## config.mk

```make
export PLATFORM = asap7
export DESIGN_NAME = tnoc_input_route_fifo
export DESIGN_NICKNAME = d
export VERILOG_FILES = /design/src/rtl/tnoc_input_route_fifo.sv
export SDC_FILE = /design/constraint.sdc
export NUM_CORES = 1
export LEC_CHECK = 0
export BUFFER_PORTS_ARGS = -buffer_cell BUFx2_ASAP7_75t_R
export CAP_MARGIN = 40
export CORE_MARGIN = 1
export CORE_UTILIZATION = 55
export CORNER = BC
export DETAILED_ROUTE_END_ITERATION = 16
export HOLD_SLACK_MARGIN = 12.0
export PLACE_DENSITY_LB_ADDON = 0.25
export SLEW_MARGIN = 5
export SYNTH_ARGS = -nofsm -noshare
export SYNTH_HDL_FRONTEND = slang
export SYNTH_SLANG_ARGS = --single-unit
```

## constraint.sdc

```tcl
# times in ps, capacitances in fF
create_clock -name clk -period 235 [get_ports clk]
set_input_delay 47 -clock clk [delete_from_list [all_inputs] [get_ports clk]]
set_output_delay 47 -clock clk [all_outputs]
set_load 1 [all_outputs]
```

## src/rtl/tnoc_input_route_fifo.sv

```systemverilog
// rtl/tnoc_input_route_fifo.sv - input-port flit FIFO with XY route computation and framing check
//
// Purpose: buffers flits from the error-checking stage, computes a one-hot XY
// output route from the head flit's destination, holds it for the packet and
// flags input framing violations.
//
// Ports:
//   clk, rst_n                      clock, asynchronous active-low reset
//   own_id_x, own_id_y              this router's coordinates (quasi-static)
//   flit_in_*                       upstream flit (valid/ready handshake)
//   flit_out_*                      buffered flit at FIFO head (valid/ready)
//   route, route_valid              one-hot {local, Y-, Y+, X-, X+} for output packet
//   occupancy                       current entry count
//   framing_error                   sticky input framing violation

module tnoc_input_route_fifo #(
    parameter int DEPTH      = 4,
    parameter int DATA_WIDTH = 64,
    parameter int ID_X_WIDTH = 3,
    parameter int ID_Y_WIDTH = 3
) (
    input  logic                    clk,
    input  logic                    rst_n,
    input  logic [ID_X_WIDTH-1:0]   own_id_x,
    input  logic [ID_Y_WIDTH-1:0]   own_id_y,
    input  logic                    flit_in_valid,
    output logic                    flit_in_ready,
    input  logic                    flit_in_head,
    input  logic                    flit_in_tail,
    input  logic [ID_X_WIDTH-1:0]   flit_in_dest_x,
    input  logic [ID_Y_WIDTH-1:0]   flit_in_dest_y,
    input  logic [DATA_WIDTH-1:0]   flit_in_data,
    output logic                    flit_out_valid,
    input  logic                    flit_out_ready,
    output logic                    flit_out_head,
    output logic                    flit_out_tail,
    output logic [DATA_WIDTH-1:0]   flit_out_data,
    output logic [4:0]              route,
    output logic                    route_valid,
    output logic [$clog2(DEPTH):0]  occupancy,
    output logic                    framing_error
);

    localparam int PW = $clog2(DEPTH);
    localparam logic [PW:0] FULL = (PW+1)'(DEPTH);

    typedef enum logic {IDLE, ACTIVE} state_t;

    logic [DATA_WIDTH-1:0] data_q [DEPTH];
    logic                  head_q [DEPTH];
    logic                  tail_q [DEPTH];
    logic [ID_X_WIDTH-1:0] dx_q   [DEPTH];
    logic [ID_Y_WIDTH-1:0] dy_q   [DEPTH];

    logic [PW-1:0] wr_ptr_q, wr_ptr_d;
    logic [PW-1:0] rd_ptr_q, rd_ptr_d;
    logic [PW:0]   occ_q, occ_d;
    logic          in_packet_q, in_packet_d;
    logic          framing_error_q, framing_error_d;
    state_t        state_q;
    logic [4:0]    route_latched_q;
    logic [4:0]    route_calc;
    logic          push, pop;

    // Handshake outputs depend only on registered occupancy, never on the
    // opposite side's valid/ready.
    assign flit_in_ready  = (occ_q != FULL);
    assign flit_out_valid = (occ_q != '0);
    assign push           = flit_in_valid && flit_in_ready;
    assign pop            = flit_out_valid && flit_out_ready;

    assign flit_out_head  = head_q[rd_ptr_q];
    assign flit_out_tail  = tail_q[rd_ptr_q];
    assign flit_out_data  = data_q[rd_ptr_q];
    assign occupancy      = occ_q;
    assign framing_error  = framing_error_q;

    always_comb begin
        wr_ptr_d = push ? wr_ptr_q + PW'(1) : wr_ptr_q;
        rd_ptr_d = pop  ? rd_ptr_q + PW'(1) : rd_ptr_q;
        occ_d    = occ_q;
        case ({push, pop})
            2'b10:   occ_d = occ_q + (PW+1)'(1);
            2'b01:   occ_d = occ_q - (PW+1)'(1);
            default: occ_d = occ_q;
        endcase
    end

    // A push is a framing violation exactly when its head flag matches the
    // in-packet state: head inside a packet, or body/tail outside one.
    always_comb begin
        in_packet_d     = in_packet_q;
        framing_error_d = framing_error_q;
        if (push) begin
            if (flit_in_head == in_packet_q)
                framing_error_d = 1'b1;
            if (flit_in_tail)
                in_packet_d = 1'b0;
            else if (flit_in_head)
                in_packet_d = 1'b1;
        end
    end

    // XY dimension-order route from the stored destination of the head entry.
    always_comb begin
        route_calc = 5'b10000;
        if (dx_q[rd_ptr_q] > own_id_x)
            route_calc = 5'b00001;
        else if (dx_q[rd_ptr_q] < own_id_x)
            route_calc = 5'b00010;
        else if (dy_q[rd_ptr_q] > own_id_y)
            route_calc = 5'b00100;
        else if (dy_q[rd_ptr_q] < own_id_y)
            route_calc = 5'b01000;
    end

    // In IDLE the route is shown the same cycle the head appears; in ACTIVE
    // the latched value holds for the rest of the packet.
    always_comb begin
        if (state_q == ACTIVE) begin
            route_valid = 1'b1;
            route       = route_latched_q;
        end else begin
            route_valid = flit_out_valid && flit_out_head;
            route       = route_valid ? route_calc : 5'b00000;
        end
    end

    always_ff @(posedge clk or negedge rst_n) begin
        if (!rst_n) begin
            wr_ptr_q        <= '0;
            rd_ptr_q        <= '0;
            occ_q           <= '0;
            in_packet_q     <= 1'b0;
            framing_error_q <= 1'b0;
            for (int i = 0; i < DEPTH; i++) begin
                data_q[i] <= '0;
                head_q[i] <= 1'b0;
                tail_q[i] <= 1'b0;
                dx_q[i]   <= '0;
                dy_q[i]   <= '0;
            end
        end else begin
            wr_ptr_q        <= wr_ptr_d;
            rd_ptr_q        <= rd_ptr_d;
            occ_q           <= occ_d;
            in_packet_q     <= in_packet_d;
            framing_error_q <= framing_error_d;
            if (push) begin
                data_q[wr_ptr_q] <= flit_in_data;
                head_q[wr_ptr_q] <= flit_in_head;
                tail_q[wr_ptr_q] <= flit_in_tail;
                dx_q[wr_ptr_q]   <= flit_in_dest_x;
                dy_q[wr_ptr_q]   <= flit_in_dest_y;
            end
        end
    end

    // Route FSM. A single-flit packet popped in the cycle it appears never
    // leaves IDLE, so the following head is routed straight away.
    always_ff @(posedge clk or negedge rst_n) begin
        if (!rst_n) begin
            state_q         <= IDLE;
            route_latched_q <= '0;
        end else begin
            case (state_q)
                IDLE: begin
                    if (flit_out_valid && flit_out_head) begin
                        route_latched_q <= route_calc;
                        if (!(pop && flit_out_tail))
                            state_q <= ACTIVE;
                    end
                end
                ACTIVE: begin
                    if (pop && flit_out_tail)
                        state_q <= IDLE;
                end
                default: state_q <= IDLE;
            endcase
        end
    end

endmodule

```

Word level (Yosys, flattened, before mapping)
Cells that the tools add are included.
{ "word_totals": {"inputBits": 82, "output_inout_bits": 78, "word_cells": 95, "reg_bits": 303} }
{ "classes": {"bitwise": 3, "n_addsub": 4, "n_reduce_logical": 11, "n_eq_ne": 4, "magnitude_cmp": 7, "n_mux": 39} }
{ "ops": {"columns": ["cell", "n"], "rows": [
  ["$bwmux W256", 1],
  ["$mux W64", 3],
  ["$bmux W64 S2", 1],
  ["$demux W64 S2", 1],
  ["$mux W5", 6],
  ["$bwmux W12", 2],
  ["$mux W3", 5],
  ["$bmux W3 S2", 2],
  ["$mux W1", 10],
  ["$bwmux W4", 2],
  ["$demux W3 S2", 1],
  ["$ge A3 B3 Y1 const B", 2],
  ["$gt A3 B3 Y1", 2],
  ["$lt A3 B3 Y1", 2],
  ["$not A2 Y3", 2],
  ["$pmux W3 S2", 1],
  ["$reduce_and A2 Y1", 3],
  ["$logic_and A1 B1 Y1", 5],
  ["$add A2 B1 Y2 const B", 2],
  ["$bmux W1 S2", 2],
  ["$reduce_bool A2 Y1", 2],
  ["$add A3 B1 Y3 const B", 1],
  ["$lt A3 B1 Y1 const B", 1],
  ["$ne A3 B3 Y1 const B", 1],
  ["8 further kinds", 8]
]} }

Depth between registers and ports, before layout
Gate-level depths: netlist (run 1).
{ "logic_depth": {"ltp_word": 11, "depth_mapped": 9, "depth_no_buf": 6} }

Worst setup path before layout (run 1)
Ideal clock, no wire load.
{ "synth_path": {"path_type": "register -> output", "from": "register rd_ptr_q[0]", "to": "output route[4]", "required_ps": 188.0, "setup_slack_ps": -2.3, "stages_incl_launch_ff": 8, "path_buffers": 1, "arrival_ps": 190.3, "cell_sequence": "DFFASRHQNx1 > BUFx6f > NAND2x1 > OA211x2 > AO21x1 > XNOR2x2 > AND5x1 > AO32x1"} }
{ "synth_via": {"elab_chain_len": 11, "elab_cells_between_ends": 21, "cone_classes": "order compare: 4; mux: 15; bitwise: 1; reduce/logical: 1"} }
{ "synth_lines": {"columns": ["item", "line", "source"], "rows": [
  ["start: declaration", "56", "logic [PW-1:0] rd_ptr_q, rd_ptr_d;"],
  ["start signal: assignment", "145", "rd_ptr_q <= rd_ptr_d;"],
  ["$not A2 Y3 (implied by the code) (*)", null, null],
  ["$bmux W3 S2", "111, 113", null],
  ["$mux W3 (implied by the code) (2 in series)", "111, 113", null],
  ["$lt A3 B3 Y1", "113", "else if (dy_q[rd_ptr_q] < own_id_y)"],
  ["$mux W5", "113", null],
  ["$mux W5", "111", "else if (dy_q[rd_ptr_q] > own_id_y)"],
  ["$mux W5", "109", "else if (dx_q[rd_ptr_q] < own_id_x)"],
  ["$mux W5", "107", "if (dx_q[rd_ptr_q] > own_id_x)"],
  ["$mux W5 (*)", "125", "route = route_valid ? route_calc : 5'b00000;"],
  ["$mux W5 (*)", "120", "if (state_q == ACTIVE) begin"],
  ["end: declaration", "38", "output logic [4:0] route,"]
]} }
Every way passes the cells marked *; elsewhere a longest branch is shown, timed or not. The select of a mux whose other input is x is not followed.

Worst setup path in the final report (run 1)
Ends and elaborated chain as after synthesis.

==> results.txt, run 1 <==
The diode insertion count for antenna repair is 0. The final max-slew violation count came out at 0. The power share of the combinational group is 55.4%. Port buffering added 159 buffers. The worst endpoint required time is 188 ps. The via count of the first global-routing pass is 16300. Counting along the longest clock path gives a buffer depth of 3.

Net switching is 34.9% of the power. For this run, the top clock speed supported by timing is 3.04 GHz. The row count is 75. The half-perimeter wire length after placement came out at 3030 um.

The routed length on M2 is 1760 um. The clock edge transition at the registers on the reported setup and hold paths is 12 ps. The clock net sink count is 303.

The worst setup path is captured at an output port. The cell count after synthesis came out at 1591. The maximum number of pins on one net before global-route repair came out at 42.

For this block, the via count after detailed routing is 16900. The footprint of the multi-input gates is 96.0 um^2. Across the whole layout, storage elements account for 115 um^2. The depth of the CTS H-tree is 2. The total global routing overflow came out at 0.

The number of fillers in the final layout is 2147. The boundary pin count came out at 160. The measured slew at the worst slew-check pin is 145 ps.

The vertical die dimension came out at 22.6 um. The power per standard cell area is 44300 nW/um^2. The most used flip-flop cell after synthesis is DFFASRHQNx1. The worst-case reg-to-reg path depth came out at 6. The placement-stage cell area is 257 um^2. The time the worst path needs with I/O delays and setup came out at 329 ps. Cell internal power was estimated by the tool at 8.44 mW. The all-layer global routing usage is 12.1%. The setup path with the least slack is of type reg2out. In the layout the commonest cells are BUFx2, NOR2x1, DFFASRHQNx1, TIEHIx1, AO21x1. The share of synthesized registers carrying an async set or reset came out at 100%. The CTS buffer count came out at 37.

The wire length per cell came out at 2.02 um. The clock latency on the worst-skew pair is 73 ps. In this run, synthesis produced a sequential element count of 303. The initial standard-cell utilization of the core came out at 56.0%. After the last flow step, the layout net total stands at 2415. The global-route wire length before repair came out at 8120 um. The arrival time of data at the critical path endpoint came out at 282 ps. The worst clock skew on the final layout came out at 4.58 ps. The ratio of cells with drive above 1 in the final layout is 37.3%. The proportion of power drawn by flip-flops and latches came out at 32.0%. Setup repair after global routing could not meet its margin everywhere. The worst setup path is launched from a flip-flop.

Across all setup checks in the final design, the least slack found is -94.0 ps. The number of DRC violations after detailed-routing iteration 0 is 362. The largest area contributor in the synthesized netlist is DFFASRHQNx1. The mean area per synthesized cell is 0.146 um^2.

The largest fanout on the critical path came out at 6. Once layout is complete, the utilization of the core stands at 70.4%. The share of synthesized area in the top cell type comes to 49.4%.

The run finished, with violations left. The amount of wire on M3 after detailed routing came out at 2600 um. Sorting the synthesized cells by area gives the leading types as DFFASRHQNx1, NOR2x1, AO21x1, AO21x2, OA211x2. After synthesis the cells add up to 233 um^2. In this run the static leakage power is 143 nW. The setup TNS came out at -5704 ps. The area of all placed cells without fillers came out at 293 um^2.

The setup slack after placement came out at -18.6 ps. The number of failing hold endpoints at the final stage is 0. The number of different library cells in the post-synthesis netlist is 38. The count of cells along the worst hold path is 4.

The remaining number of nets flagged by the antenna check after routing is 0. TritonCTS built the clock tree. The worst hold-check slack is 15.6 ps.

The area of the die is 509 um^2. The via-per-instance ratio is 6.74. Wire segments on M4 add up to 582 um in the final route.

The library cell used most frequently in the layout, excluding fill and tap cells, is BUFx2. The horizontal die dimension is 22.6 um. The final reports fail on setup timing. The DRC violations left is 0. The first-pass iteration count of the detailed router is 4. The highest ir drop seen on vdd came out at 12900 uV. The total area inside the core boundary comes to 416 um^2.

In this run the power spent charging and discharging nets is 4.53 mW. The routed design has 5070 um of wire. The area growth from synthesis to layout is 25.9%. The congestion estimate from routability-driven global placement came to 0.556. The worst slew margin relative to its limit came out at 54.8%. Setup violations remaining at the end of the flow were counted as 78. Of the synthesized area, sequential elements account for 49.4%.

The tree is rooted in a BUFx4. The post-route fraction of the period consumed by the critical path came out at 140%. The path class of the tightest hold or removal check is in2reg. The clock network fraction of total power is 12.6%. The number of warning messages in the yosys log came out at 1.

The reported max-cap violation count came out at 0.
-- kinds of logic (layout without fill, tap and decap cells) --
group,Yosys count,count (layout),synth area share [%]
fa+ha+maj,3,3,0.169
xor+xnor,10,10,0.696
flops,303,303,49.4
other cells,1,303,0.0188
buf+inv,282,745,9.64
compound gates,526,526,22.4
simple gates,466,467,17.7
-- final timing paths --
path                                           start                   endpoint  slack [ps]
max                          rd_ptr_q[0]$_DFFE_PN0P_                   route[4]         -94
min                                 flit_in_data[34]     data_q[34]$_DFFE_PN0P_          16
max reg2reg                 occupancy[1]$_DFFE_PN0P_     data_q[90]$_DFFE_PN0P_          -5
min reg2reg                framing_error$_DFFE_PN0P_  framing_error$_DFFE_PN0P_          47
max in group asynchronous                      rst_n    data_q[195]$_DFFE_PN0P_         161
min in group asynchronous                      rst_n    data_q[198]$_DFFE_PN0P_          17
-- registers in the layout, indices dropped and copies added (netlist names), 2 cells and up --
register / flops
tail_q: 4
data_q: 256
dy_q: 12
route_latched_q: 5
wr_ptr_q: 2
head_q: 4
dx_q: 12
rd_ptr_q: 2
occupancy: 3
-- per-stage QoR --
stage / std cells / total power [mW]
CTS: 2485 / 12.9
global route: 2507 / 13.4
finish: 2507 / 13.0
global placement: 2172 / 10.2
floorplan: 1893 / 9.26
detailed placement: 2172 / 10.3
-- timing repair --
| action | in CTS | in global routing |
|---|---|---|
| gates resized for setup | 131 | 18 |
| gates cloned | 23 | 3 |
| pin swaps | 9 | 3 |
| hold buffers | 215 | 18 |
| setup buffers | 12 | 2 |
| endpoints found under the setup margin | 72 | 105 |
| hold endpoints to repair | 334 | 28 |
-- worst max-delay path, stage by stage (launching register included) --
cell and delay (ps):
DFFASRHQNx1 50, BUFx6f 20, NAND2x1 6, OA211x2 25, AO21x2 22, XNOR2x2 21
AND5x1 31, AO32x1 19, BUFx3 13
-- synth_stat cells, drive strengths merged (3+ instances only) --
| cell | instances |
|---|---|
| AO21 | 425 |
| NOR2 | 359 |
| DFFASRHQN | 303 |
| INV | 168 |
| BUF | 114 |
| NAND2 | 82 |
| OA211 | 77 |
| OR3 | 9 |
| XNOR2 | 7 |
| OA21 | 6 |
| OAI21 | 5 |
| OR2 | 5 |
| AND2 | 4 |
| AND3 | 4 |
| AO31 | 4 |
| AO32 | 4 |
| MAJ | 3 |
| XOR2 | 3 |
-- layer usage --
metal	vias up	track usage, %	share of wire, %
M5	0	2.58	2.6
M4	142	2.48	11
M3	1130	25.6	51
M7	-	0	0
M1	6335	-	-
M6	0	0	0
M2	9295	28.5	35
-- cell type report --
type                       instances  share of cell area [%]
clock buffer                      60                    3.03
clock inverter                     3                  0.0797
inverter                         168                    2.52
multi-input combinational       1006                    32.8
sequential                       303                    39.2
tap                              150                    1.49
tie                              303                    4.53
timing repair buffer             514                    16.3
-- power by group through the flow --
| stage | clock, mW | sequential [mW] | combinational [mW] |
|---|---|---|---|
| floorplan | 0 | 4.10 | 5.17 |
| global route | 1.71 | 4.21 | 7.49 |
| global placement | 0 | 4.17 | 6.03 |
| detailed placement | 0 | 4.18 | 6.09 |
| finish | 1.64 | 4.15 | 7.18 |
| CTS | 1.65 | 4.15 | 7.08 |
Power figures use the tool's default switching activity.
==> run 2, diff against run 1 <==
--- a/config.mk
+++ b/config.mk
@@ -5,10 +5,11 @@
 export SDC_FILE = /design/constraint.sdc
 export NUM_CORES = 1
 export LEC_CHECK = 0
+export ABC_AREA = 1
 export BUFFER_PORTS_ARGS = -buffer_cell BUFx2_ASAP7_75t_R
 export CAP_MARGIN = 40
 export CORE_MARGIN = 1
-export CORE_UTILIZATION = 55
+export CORE_UTILIZATION = 54
 export CORNER = BC
 export DETAILED_ROUTE_END_ITERATION = 16
 export HOLD_SLACK_MARGIN = 12.0
==> run 2 against run 1 <==
The flow still finishes with violations (setup timing). Synthesized cell count fell by 6.7%. Die area decreased by 2.9%. Sequential share of layout area increased by 1.2 points. Utilization is 0.12 points lower. Area after synthesis fell by 5.0%. First-iteration DRC count decreased by 8.6%. Combinational power fell by 5.0%. Count of clock-buffer cells in the layout up 2. Largest power group unchanged.
==> results.txt, run 2 <==
The run finished, with violations left. The checks that failed: setup timing. The worst slew margin relative to its limit came out at 50.5%. For this run, design rule violations remaining after detail routing come to 0. The library cell used most frequently in the layout, excluding fill and tap cells, is AO21x1. The layer flagged by global routing as most heavily used is M2.

In this run, CTS created clock tree buffers numbering 36. In this design, the stage delay of the slowest critical-path cell is 48 ps. The power share of the combinational group came out at 54.4%. The fraction of M3 tracks used by global routing is 23.7%. The largest registers in the layout are data_q x256, dx_q x12, dy_q x12. The worst setup path is launched from a flip-flop.

The via count of the first global-routing pass came out at 14900. The floorplan has 74 rows. 160 I/O pins were placed. The mean area per synthesized cell came out at 0.149 um^2. Sequential cells burn 32.7% of the power.

The synthesized netlist cell count came out at 1485. The number of placed instances, taps included is 2074. The sequential area share after synthesis came out at 52.0%.

The number of failing hold endpoints at the final stage was 0. The setup TNS came out at -5266 ps. The wire length per cell came out at 2.09 um. The number of warning messages in the yosys log came out at 1. The register bit total from synthesis came out at 303. Summed over all instances, the cell type with the most area after synthesis is DFFASRHQNx1. The M2 routing resource usage after global routing came out at 28.2%. After detailed routing, the total wire length is 4990 um. The first detailed-routing pass took 4 iterations. The buffer type at the clock tree root is BUFx4. On the final layout, the worst clock skew is 4.38 ps. The fraction of power spent switching nets came out at 36.7%.

The clock network fraction of total power came out at 12.8%. The via-per-instance ratio is 6.86. The floorplan step defined a die boundary enclosing 494 um^2. After synthesis, the most frequently instantiated cells are AO21x1, NOR2x1, DFFASRHQNx1. The internal power component is 7.92 mW. The growth of design area from synthesis to finish is 28.4%. The setup slack of the critical path after layout is -80.7 ps. The number of flip-flops in the largest register came out at 256. The number of standard cells in the final layout excluding fillers is 2391.

Setup repair after global routing could not meet its margin everywhere. The arrival time of data at the critical path endpoint came out at 269 ps. The share of synthesized registers carrying an async set or reset came out at 100%. The static power due to leakage is 136 nW. The clock edge transition at the registers on the reported setup and hold paths is 12 ps. The switching power came out at 4.60 mW. The vertical die dimension came out at 22.2 um. The horizontal die dimension is 22.2 um. TritonCTS built the clock tree. The area of the mapped netlist is 221 um^2. The initial standard-cell utilization of the core came out at 54.8%. By area the synthesized netlist is led by DFFASRHQNx1, AO21x1, NOR2x1, NAND2x1, OAI21x1.

The number of different library cells in the post-synthesis netlist came out at 27. The signal on the critical path passes through BUFx6f > BUFx12f > BUFx12f > AO21x1 > AO21x1 > NAND2x1 > BUFx2. The via count came out at 16400. At the end of routability-driven placement, the weighted congestion stood at 0.545. The half-perimeter wire length after placement is 3030 um. The power per standard cell area came out at 44100 nW/um^2. The ratio of cells with drive above 1 in the final layout is 27.5%.

The global-route wire length before repair came out at 7540 um. The post-route fraction of the period consumed by the critical path is 134%. The worst setup path is captured at an output port. The remaining number of nets flagged by the antenna check after routing came out at 0.

The most used flip-flop cell after synthesis is DFFASRHQNx1. The maximum clock frequency came out at 3.17 GHz. The final setup violation count came out at 83. IR analysis of the VDD net gives a maximum drop of 11900 uV. The clock latency on the worst-skew pair is 72 ps.

The number of port buffers came out at 159. The depth of the CTS H-tree is 2. The maximum number of pins on one net before global-route repair is 53. The final max-slew violation count came to 0. In this run the deepest clock path goes through 3 buffers. The largest fanout on the critical path is 40.

The total global routing overflow is 0. The fraction of post-synthesis cell area in the top cell type by area is 52.0%. The routing usage on M4 is 3.06%. The number of fillers in the final layout is 1943. In the layout the commonest cells are AO21x1, BUFx2, NOR2x1.

By instance count, the leading cell after synthesis is AO21x1. The path type of the worst setup path is reg2out. The final net count is 2300. The total area inside the core boundary comes to 404 um^2.

The reported max-cap violation count came out at 0. The all-layer global routing usage came out at 11.6%. Ranked by flip-flop count, first place goes to data_q. For the pin with the worst max-slew slack, the measured transition is 158 ps. The tree built by TritonCTS fans out to 303 sinks.

The number of DRC violations after detailed-routing iteration 0 came out at 331. The tightest min-delay check is of the in2async type. On the critical path, the stage with the largest delay is an instance of DFFASRHQNx1. The time the worst path needs with I/O delays and setup came out at 316 ps.

The repair_antennas step left the layout with diodes totalling 0. The setup slack after placement is -11.7 ps. The tightest hold path in the finished design has a slack of 14.3 ps. The worst endpoint required time came out at 188 ps.
## run 2: final timing paths
check	startpoint	end	slack (ps)	depth (start not counted)
setup / recovery	rd_ptr_q[1]$_DFFE_PN0P_	flit_out_data[28]	-81	7
hold / removal	rst_n	data_q[57]$_DFFE_PN0P_	14	4
setup reg to reg	occupancy[1]$_DFFE_PN0P_	data_q[221]$_DFFE_PN0P_	-4	11
hold reg to reg	state_q$_DFF_PN0_	state_q$_DFF_PN0_	47	1
max in group asynchronous	rst_n	data_q[104]$_DFFE_PN0P_	149	4
min in group clk	flit_in_data[32]	data_q[160]$_DFFE_PN0P_	15	4
## run 2: per-layer routing
| layer | up-vias | wire length, um |
|---|---|---|
| M4 | 139 | 686 |
| M1 | 6107 | - |
| M2 | 8916 | 1710 |
| M7 | - | 0 |
| M6 | 0 | 0 |
| M5 | 0 | 128 |
| M3 | 1240 | 2470 |
## run 2: power by group through the flow
stage | sequential (mW) | combinational [mW] | clock, mW
6_report | 4.10 | 6.82 | 1.61
3_5_place_dp | 4.12 | 6.09 | 0
2_1_floorplan | 4.04 | 4.91 | 0
5_1_grt | 4.15 | 7.11 | 1.67
4_1_cts | 4.08 | 6.42 | 1.61
3_3_place_gp | 4.10 | 6.05 | 0
## run 2: stage by stage
step | power (mW) | instance area (um^2) | utilization, %
after global routing | 12.9 | 284 | 70.3
after floorplan | 8.95 | 234 | -
final | 12.5 | 284 | 70.3
after global placement | 10.2 | 251 | 62.1
after detailed placement | 10.2 | 251 | 62.1
after CTS | 12.1 | 274 | 68.0
## run 2: critical path: cells and delay by family (launching register included)
family                 cells  cell delay (ps)
AOI/OAI and AO/OA          2               46
and+or+nand+nor            1                9
buffers and inverters      4               66
DFF                        1               48
## run 2: repair_timing
| item | 4_1_cts | 5_1_grt |
|---|---|---|
| hold endpoints to repair | 335 | 128 |
| gates resized for setup | 46 | 59 |
| setup endpoints to repair | 73 | 208 |
| pin swaps | 12 | 68 |
| setup buffers | 9 | 22 |
| hold buffers | 162 | 47 |
| cloned | 2 | 12 |
## run 2: kinds of logic (layout without fill, tap and decap cells)
logic type / Yosys count / count (layout) / synth area share, %
AOI/OAI and AO/OA: 600 / 600 / 24.6
and+or+nand+nor: 431 / 431 / 17.4
DFF: 303 / 303 / 52.0
buffers and inverters: 143 / 599 / 5.50
xor gates and xnor gates: 7 / 7 / 0.508
other: 1 / 303 / 0.0198
## run 2: final cells by class
cell class / count / area, um^2 / area share (%)
tap: 148 / 4.32 / 1.52
sequential: 303 / 115 / 40.5
inverter: 32 / 1.62 / 0.570
clock inverter: 1 / 0.0729 / 0.0257
clock buffer: 62 / 8.81 / 3.10
tie: 303 / 13.3 / 4.67
timing repair inverter: 1 / 0.0875 / 0.0308
timing repair buffer: 503 / 46.3 / 16.3
multi-input combinational: 1038 / 94.5 / 33.3
==> run 3, diff against run 2 <==
--- a/config.mk
+++ b/config.mk
@@ -9,8 +9,9 @@
 export BUFFER_PORTS_ARGS = -buffer_cell BUFx2_ASAP7_75t_R
 export CAP_MARGIN = 40
 export CORE_MARGIN = 1
-export CORE_UTILIZATION = 54
+export CORE_UTILIZATION = 55
 export CORNER = BC
+export CTS_BUF_LIST = BUFx8_ASAP7_75t_R
 export DETAILED_ROUTE_END_ITERATION = 16
 export HOLD_SLACK_MARGIN = 12.0
 export PLACE_DENSITY_LB_ADDON = 0.25
==> run 3 against run 2 <==
The flow still finishes with violations (setup timing). Non-clock buffer count down 99. Sequential share of layout area up 1.7 points. Cell area down 4.0%. First-iteration DRC count down 13%. Sequential power about the same. Sequential cell count unchanged. Register-to-register slack worse by 5 ps. Largest cell class unchanged. Largest power group unchanged.
==> results.txt, run 3 (synthesized netlist as in run 2, its figures left out) <==
The flow ran to the end, but the final reports show violations. The final reports fail on setup timing. The signal on the critical path passes through BUFx3 > BUFx6f > BUFx6f > AND2x4 > AOI211x1 > OAI21x1 > NOR2x2 > NAND3x2 > OAI21x1 > BUFx3.

The area of the die came out at 486 um^2. The total power draw came out at 12.1 mW. The routed design uses 2350 um of M3 wire.

The number of antenna diodes in the final layout is 0. The count of buffers added on input and output ports is 159. The reported max-cap violation count is 0. The number of failing hold endpoints at the final stage was 0. The via count of the first global-routing pass is 14900. The endpoint type of the worst setup path is an output port.

The setup slack after placement is -20.1 ps. For the worst setup path, the data arrival time is 263 ps. Summed over all layers, the global routing overflow is 0. The via count came out at 16000. The CTS buffer count is 36. The buffer depth of the longest clock path came out at 3. The clock net sink count is 303. The clock edge transition at the registers on the reported setup and hold paths is 14 ps. The detailed-routed wire length on M4 is 586 um. The growth of design area from synthesis to finish came out at 23.2%. The fraction of M3 tracks used by global routing is 24.0%.

The first global-routing pass estimated 7540 um of wire. The total core area came out at 394 um^2. The depth of the CTS H-tree is 2.

The layer flagged by global routing as most heavily used is M2. STA classifies the critical path startpoint as a flip-flop. The final weighted congestion in routability-driven placement is 0.570. The critical path in this run is classified as reg2out. The power per standard cell area is 44300 nW/um^2. Setup repair after global routing could not meet its margin everywhere. The largest individual stage delay along the critical path comes from the cell DFFASRHQNx1. The boundary pin count came out at 160. For the worst-skew pair, the clock arrives at the later sink with an insertion delay of 63 ps.

The routing usage on M4 came out at 2.61%. The number of DRC violations after detailed-routing iteration 0 is 289. Summing all multi-input logic gate instances after layout gives 94.3 um^2. The highest ir drop seen on vdd is 11900 uV.

The final net count came out at 2200. The final core utilization came out at 69.1%. The final max-slew violation count was 0.

The setup TNS came out at -4629 ps. The worst hold-check slack is 13.8 ps. The buffer type at the clock tree root is BUFx8. The static power due to leakage came out at 126 nW. The via-per-instance ratio is 7.00. Setup violations remaining at the end of the flow were counted as 124. Broken down by cell family, the worst path's largest delay share belongs to buffers and inverters.

The time the worst path needs with I/O delays and setup is 310 ps. The vertical die dimension is 22.0 um. The worst slew margin relative to its limit is 73.2%.

The ratio of cells with drive above 1 in the final layout is 23.3%. The remaining number of nets flagged by the antenna check after routing is 0. The initial standard-cell utilization of the core is 56.1%. The maximum clock frequency came out at 3.22 GHz. More flip-flops sit in one register than any other, and that register is data_q.

The post-route fraction of the period consumed by the critical path came out at 132%. In the final layout, the registers with the most flip-flops are data_q x256, dx_q x12, dy_q x12. Row generation in the floorplan step produced 73 rows. The TritonCTS clock tree is built. The critical path's largest stage delay came out at 39 ps. In the routed design, unresolved DRC markers number 0. The top cell types in the final layout, fill and taps aside, are AO21x1, NOR2x1, DFFASRHQNx1, TIEHIx1, BUFx2.

The maximum number of pins on one net before global-route repair is 54. The number of buffer and inverter stages on the critical path is 4. The path category of the worst min-delay check is in2reg. The first detailed-routing pass ran for 4 iterations. The wire length per cell is 2.07 um. The horizontal die dimension is 22.0 um. The worst endpoint required time is 188 ps. The largest fanout on the critical path is 5.

The total detailed-routing wirelength is 4720 um. The total area of sequential cells came out at 115 um^2. The all-layer global routing usage is 11.7%.

The most frequent standard cell in the layout excluding fill and tap cells is AO21x1. The number of flip-flops in the largest register came out at 256. For this run, global-route usage on M2 was measured as 28.5%. At the pin with the least slew margin, the transition time is 85.6 ps.

The routed length on M2 came out at 1650 um. The half-perimeter wire length after placement is 3010 um. The layout has 1989 filler cells. The worst clock skew on the final layout came out at 4.59 ps.

Across all setup checks in the final design, the least slack found is -75.1 ps.
[run 3: layout make-up]
type	instances	area share (%)
Clock buffer	45	2.89
Inverter	32	0.589
Timing Repair Buffer	404	13.1
Tie cell	303	4.87
Tap cell	146	1.56
Multi-Input combinational cell	1038	34.6
Clock inverter	12	0.198
Sequential cell	303	42.2
[run 3: tightest hold or removal path: stages]
cell and delay, ps:
BUFx2 11, BUFx2 15, AO21x1 16
[run 3: power by group]
part | total [mW] | internal [mW] | switching, mW
combinational | 6.41 | 3.36 | 3.06
clock | 1.55 | 0.873 | 0.675
sequential | 4.09 | 3.35 | 0.745
[run 3: final timing paths]
kind	start	end	slack, ps	cells after the start
worst min-delay path	flit_in_dest_y[2]	dy_q[5]$_DFFE_PN0P_	14	3
max in group asynchronous	rst_n	data_q[69]$_DFFE_PN0P_	153	4
worst max-delay path	rd_ptr_q[1]$_DFFE_PN0P_	route[2]	-75	10
min in group asynchronous	rst_n	data_q[205]$_DFFE_PN0P_	18	3
worst min register to register	state_q$_DFF_PN0_	state_q$_DFF_PN0_	45	1
worst max register to register	occupancy[0]$_DFFE_PN0P_	data_q[243]$_DFFE_PN0P_	-8	10
[run 3: what timing repair did]
item | CTS | global route
setup buffers | 8 | 9
pin swaps | 31 | 19
endpoints found under the setup margin | 73 | 231
hold buffers | 133 | 6
gates resized for setup | 23 | 28
cloned | 2 | 3
hold endpoints to repair | 343 | 7
[run 3: routing by layer]
| layer | vias up | part of all wire [%] |
|---|---|---|
| M1 | 5901 | - |
| M2 | 8791 | 35 |
| M3 | 1143 | 50 |
| M4 | 143 | 12 |
| M5 | 0 | 2.9 |
| M6 | 0 | 0 |
| M7 | - | 0 |
[run 3: through the flow]
stage | std cells | area, um^2
CTS | 2264 | 269
global placement | 2064 | 250
finish | 2283 | 272
floorplan | 1787 | 234
global route | 2283 | 272
detailed placement | 2064 | 250
